## src/rtl/cpu_step_controller.sv

```systemverilog
`default_nettype none
// ============================================================================
// Module  : cpu_step_controller
// Brief   : Execute-enable sequencer for the single-cycle MIPS datapath
//           (free-run / single-step, input stall, halt latch, retire count).
// Revision: 1.0 - initial release
// ============================================================================
module cpu_step_controller #(
    parameter int DIV_W = 26,
    parameter int DIV0  = 50_000_000,
    parameter int DIV1  = 12_500_000,
    parameter int DIV2  = 1_000_000,
    parameter int DIV3  = 4
) (
    input  logic        clk,
    input  logic        rst,
    input  logic        mode_run,
    input  logic [1:0]  div_sel,
    input  logic        step_btn,
    input  logic        instr_in,
    input  logic        instr_out,
    input  logic        halt,
    output logic        cpu_en,
    output logic        out_strobe,
    output logic        waiting_in,
    output logic        halted,
    output logic [31:0] retired
);

    typedef enum logic [1:0] {
        S_RUN        = 2'd0,
        S_STEP       = 2'd1,
        S_INPUT_WAIT = 2'd2,
        S_HALTED     = 2'd3
    } state_t;

    localparam logic [DIV_W-1:0] c_last0 = DIV_W'(DIV0 - 1);
    localparam logic [DIV_W-1:0] c_last1 = DIV_W'(DIV1 - 1);
    localparam logic [DIV_W-1:0] c_last2 = DIV_W'(DIV2 - 1);
    localparam logic [DIV_W-1:0] c_last3 = DIV_W'(DIV3 - 1);

    state_t             r_state;
    state_t             w_next_state;
    state_t             w_mode_state;
    logic               r_btn_q;
    logic [DIV_W-1:0]   r_div;
    logic [DIV_W-1:0]   w_div_next;
    logic [DIV_W-1:0]   w_last;
    logic               w_tick;
    logic               w_press;
    logic               w_trig;
    logic               w_fire;
    logic               r_cpu_en;
    logic               r_out_strobe;
    logic               r_waiting_in;
    logic               r_halted;
    logic [31:0]        r_retired;

    always_comb begin
        w_last = c_last3;
        case (div_sel)
            2'd0:    w_last = c_last0;
            2'd1:    w_last = c_last1;
            2'd2:    w_last = c_last2;
            default: w_last = c_last3;
        endcase
    end

    // ">=" so that shrinking the period mid-count still ticks on the next cycle
    assign w_tick  = (r_div >= w_last);
    assign w_press = step_btn & ~r_btn_q;

    always_comb begin
        w_next_state = r_state;
        w_fire       = 1'b0;
        w_trig       = 1'b0;
        w_mode_state = mode_run ? S_RUN : S_STEP;
        case (r_state)
            S_RUN, S_STEP: begin
                w_trig       = (r_state == S_RUN) ? w_tick : w_press;
                w_next_state = w_mode_state;
                if (w_trig) begin
                    if (halt) begin
                        w_next_state = S_HALTED;
                    end else if (instr_in) begin
                        w_next_state = S_INPUT_WAIT;
                    end else begin
                        w_fire = 1'b1;
                    end
                end
            end
            S_INPUT_WAIT: begin
                if (w_press) begin
                    w_fire       = 1'b1;
                    w_next_state = w_mode_state;
                end
            end
            default: w_next_state = S_HALTED;
        endcase
    end

    // Divider only runs while staying in RUN; any other path parks it at zero
    assign w_div_next = (r_state == S_RUN && w_next_state == S_RUN && !w_tick)
                        ? r_div + DIV_W'(1) : '0;

    always_ff @(posedge clk) begin
        if (!rst) begin
            r_state      <= mode_run ? S_RUN : S_STEP;
            r_btn_q      <= 1'b0;
            r_div        <= '0;
            r_cpu_en     <= 1'b0;
            r_out_strobe <= 1'b0;
            r_waiting_in <= 1'b0;
            r_halted     <= 1'b0;
            r_retired    <= '0;
        end else begin
            r_state      <= w_next_state;
            r_btn_q      <= step_btn;
            r_div        <= w_div_next;
            r_cpu_en     <= w_fire;
            r_out_strobe <= w_fire & instr_out;
            r_waiting_in <= (w_next_state == S_INPUT_WAIT);
            r_halted     <= (w_next_state == S_HALTED);
            if (w_fire) begin
                r_retired <= r_retired + 32'd1;
            end
        end
    end

    assign cpu_en     = r_cpu_en;
    assign out_strobe = r_out_strobe;
    assign waiting_in = r_waiting_in;
    assign halted     = r_halted;
    assign retired    = r_retired;

endmodule
`default_nettype wire
```

## config.mk

```make
export PLATFORM = ihp-sg13g2
export DESIGN_NAME = cpu_step_controller
export DESIGN_NICKNAME = d
export VERILOG_FILES = /design/src/rtl/cpu_step_controller.sv
export SDC_FILE = /design/constraint.sdc
export NUM_CORES = 1
export LEC_CHECK = 0
export BUFFER_PORTS_ARGS = -buffer_cell sg13g2_buf_4
export CAP_MARGIN = 20
export CORE_MARGIN = 35
export CORE_UTILIZATION = 59
export DETAILED_ROUTE_END_ITERATION = 10
export PLACE_DENSITY_LB_ADDON = 0.2
export SETUP_SLACK_MARGIN = 0.4
export SLEW_MARGIN = 25
export SYNTH_ARGS = -nofsm -noshare
export SYNTH_HDL_FRONTEND = slang
export SYNTH_SLANG_ARGS = --single-unit
```

## constraint.sdc

```tcl
create_clock -name clk -period 2 [get_ports clk]
set_input_delay 0.4 -clock clk [delete_from_list [all_inputs] [get_ports clk]]
set_output_delay 0.4 -clock clk [all_outputs]
set_load 0.05 [all_outputs]
```

==> results.ini <==
[layout]
seqCellArea_mm2=0.003219
n_antenna_cell=0
stdcell_count=656
nets=652
syn2layout_area_growth_pct=37.32
drive_gt1_share_pct=23.48
multi_input_area_mm2=0.003727
fillerInstances=397

[die]
nWellTaps=0
ios=45
start_util_pct=61.15
dieHeight_um=179.6
die_width_um=179.6
placementRows=28
die-area_mm2=0.03225
core_area_mm2=0.01158

[grt]
grt_overflow=0
grt.total_usage_pct=6.099
first_global_vias=3508
grt_antenna_before_repair=0
grt_max_degree=17
grt_pass1_wl_mm=22.73

[timing]
setup_tns_ps=0
rsz0062_at_grt=true
hold_viol_final=0
finalMaxSlewViolations=0
fin_skew_ps=4.571
tightest_slew_ps=300.2
max_slew_margin_pct=88.03
fin_ws_ps=121.7
setup_violations=0
min_period_ps=1878
drv_fanout=1
fin_crit_sh_pct=93.91
fmax_mhz=532.4
holdWs_ps=218.9

[clock_tree]
clock_latency_ps=330
htreeDepth=4
postCtsHoldBufs=0
cts_sinks=65
cts_buffers=17
cts_tree=done
clk_pin_slew_ps=30
cts-root-buf=buf_4
cts_buffer_depth=2

[job]
maxCapViolations=0

[routing]
viasPerCell=5.982
wl_metal3_mm=6.059
highest_layer=Metal4
antenna_left=0
vias=3924
dr.pass1.iters=4
post_drt_wl_per_cell_um=25.40
wirelength_mm=16.67
drtIter0Drc=257
route.layer.metal2.wl_mm=9.548
drc=0
wl_metal4_mm=1.058

[power]
seq_power_share_pct=55.5
internal_power_mw=2.622
power_switching_uw=617.1
power_density_mw_per_mm2=333.0
sw_frac_of_total_pct=19.05
p_comb_share_pct=13.0
ir_drop_mv=3.341
leakage_nw=194.9
clkPwrFrac_pct=31.5
p_total_mw=3.239

[synth]
synth_compound_gate_area_share_pct=6.170
synth_mux_area_share_pct=8.197
syn_inst=455
synth_warnings=1
yosys.area_share.simple_pct=29.15
synth_seq_cells=65
synthDistinctLibCells=31
synth_comb_area_leader=simple AND/OR/NAND/NOR gates
synth_xor_xnor_area_share_pct=5.123
synth_area_mm2=0.007083
yosysSeqAreaShare_pct=44.96
syn-mean-instance-area_um2=15.57
synth-main-ff-cell=dfrbpq_1

[hold_path]
hold_class=input port to register

[place]
hpwl_mm=10.36
port_buffers=44
dp_cells=561
pre_cts_slack_ps=39.87
globalplace.congestion=0.5067

[run_status]
status=finished, violations left
violations=fanout limit

[critical_path]
cp_max_fo=3
startpoint_type=register
endpoint_kind=register
worstPathArrival_ps=2090
criticalPathCategory=register to register
required_ps=2220

[worst paths after layout]
kind	start	endpoint	slack, ps	depth (start not counted)
setup / recovery	retired[3]$_SDFFE_PN0P_	retired[13]$_SDFFE_PN0P_	120	15
hold / removal	instr_out	out_strobe$_SDFF_PN0_	220	2
setup reg to reg	retired[3]$_SDFFE_PN0P_	retired[13]$_SDFFE_PN0P_	120	15
hold reg to reg	r_div[0]$_SDFF_PN0_	r_div[0]$_SDFF_PN0_	290	1
[Yosys cell counts (3+ instances only)]
cell type   n  area, um2
a21o_1      4      50.80
nand2_1    22      159.7
mux2_1     32      580.6
or2_1       3      27.22
a22oi_1     6      65.09
nor4_2      4      87.09
buf_1      27      196.0
dfrbpq_1   65       3184
nor2b_1     6      54.43
inv_1      22      119.8
nand3_1    15      136.1
buf_2       6      54.43
a21oi_1     9      81.65
and4_1      6      87.09
nand4_1    16      174.2
nand2b_1    4      36.29
nor4_1     12      130.6
xor2_1     10      145.2
and2_1     34      308.4
o21ai_1    20      181.4
xnor2_1    15      217.7
nor3_1     27      244.9
nor2_1     75      544.3
a221oi_1    4      58.06
[per-stage QoR]
stage / instance area (um2) / util (%)
floorplan: 7780 / -
global placement: 8384 / 72.38
detailed placement: 8384 / 72.38
CTS: 9223 / 79.62
global route: 9727 / 83.98
finish: 9727 / 83.98
[sequential cells by signal, summed over array words and instances, names as in the netlist]
register    count
waiting_in      1
cpu_en          1
r_div          26
halted          1
out_strobe      1
r_state         2
r_btn_q         1
retired        32
[cells by family (layout without fill, tap and decap cells)]
| family | count (synthesis) | after routing |
|---|---|---|
| AOI/OAI and AO/OA | 43 | 43 |
| other | 1 | 65 |
| muxes | 32 | 32 |
| buffers and inverters | 59 | 196 |
| DFF | 65 | 65 |
| and+or+nand+nor | 230 | 230 |
| xor gates and xnor gates | 25 | 25 |
[worst max-delay path: stages, from the launching register on]
cell	delay, ps
dfrbpq_2	190
nand4_1	120
buf_2	120
nor4_2	150
buf_1	110
buf_1	80
buf_2	80
buf_1	70
buf_1	60
buf_1	70
buf_1	70
buf_2	80
buf_2	80
nand3_1	140
nor3_2	160
mux2_1	180
[cell type report]
cell class / count / area share (%)
multi-input combinational: 330 / 38.31
tie: 65 / 4.850
sequential: 65 / 33.09
clock inverter: 15 / 0.8394
inverter: 22 / 1.231
clock buffer: 17 / 4.029
timing repair buffer: 142 / 17.65
[layout by cell type, fill, tap and decap left out, drive strengths merged, types with 6 or more instances in the layout]
cell type / instances
inv: 37
nor4: 16
xnor2: 15
nor2b: 6
nand3: 15
buf: 159
dfrbpq: 65
nor2: 75
o21ai: 20
nand2: 23
mux2: 32
nor3: 27
nand4: 16
a21oi: 9
xor2: 10
tiehi: 65
a22oi: 6
and4: 6
and2: 34
[power by group through the flow]
stage	clock network (mW)	logic [mW]	registers, mW
after floorplan	0	0.170	1.82
after global routing	1.09	0.446	1.80
after CTS	1.03	0.269	1.80
after global placement	0	0.256	1.81
final	1.02	0.422	1.80
after detailed placement	0	0.263	1.81
[metal layers]
layer   vias to the layer above  GRT usage (%)
Metal5                        -              0
Metal4                        0        0.08345
Metal3                      210          8.585
Metal2                     1789          16.62
Metal1                     1925              -
[repair_timing]
| item | CTS | global route |
|---|---|---|
| pin swaps | 16 | 31 |
| resized for setup | 17 | 42 |
| setup buffers | 39 | 24 |
| cloned | 0 | 0 |
| endpoints found under the setup margin | 56 | 62 |
No activity file was read; power rests on OpenSTA's default activity.
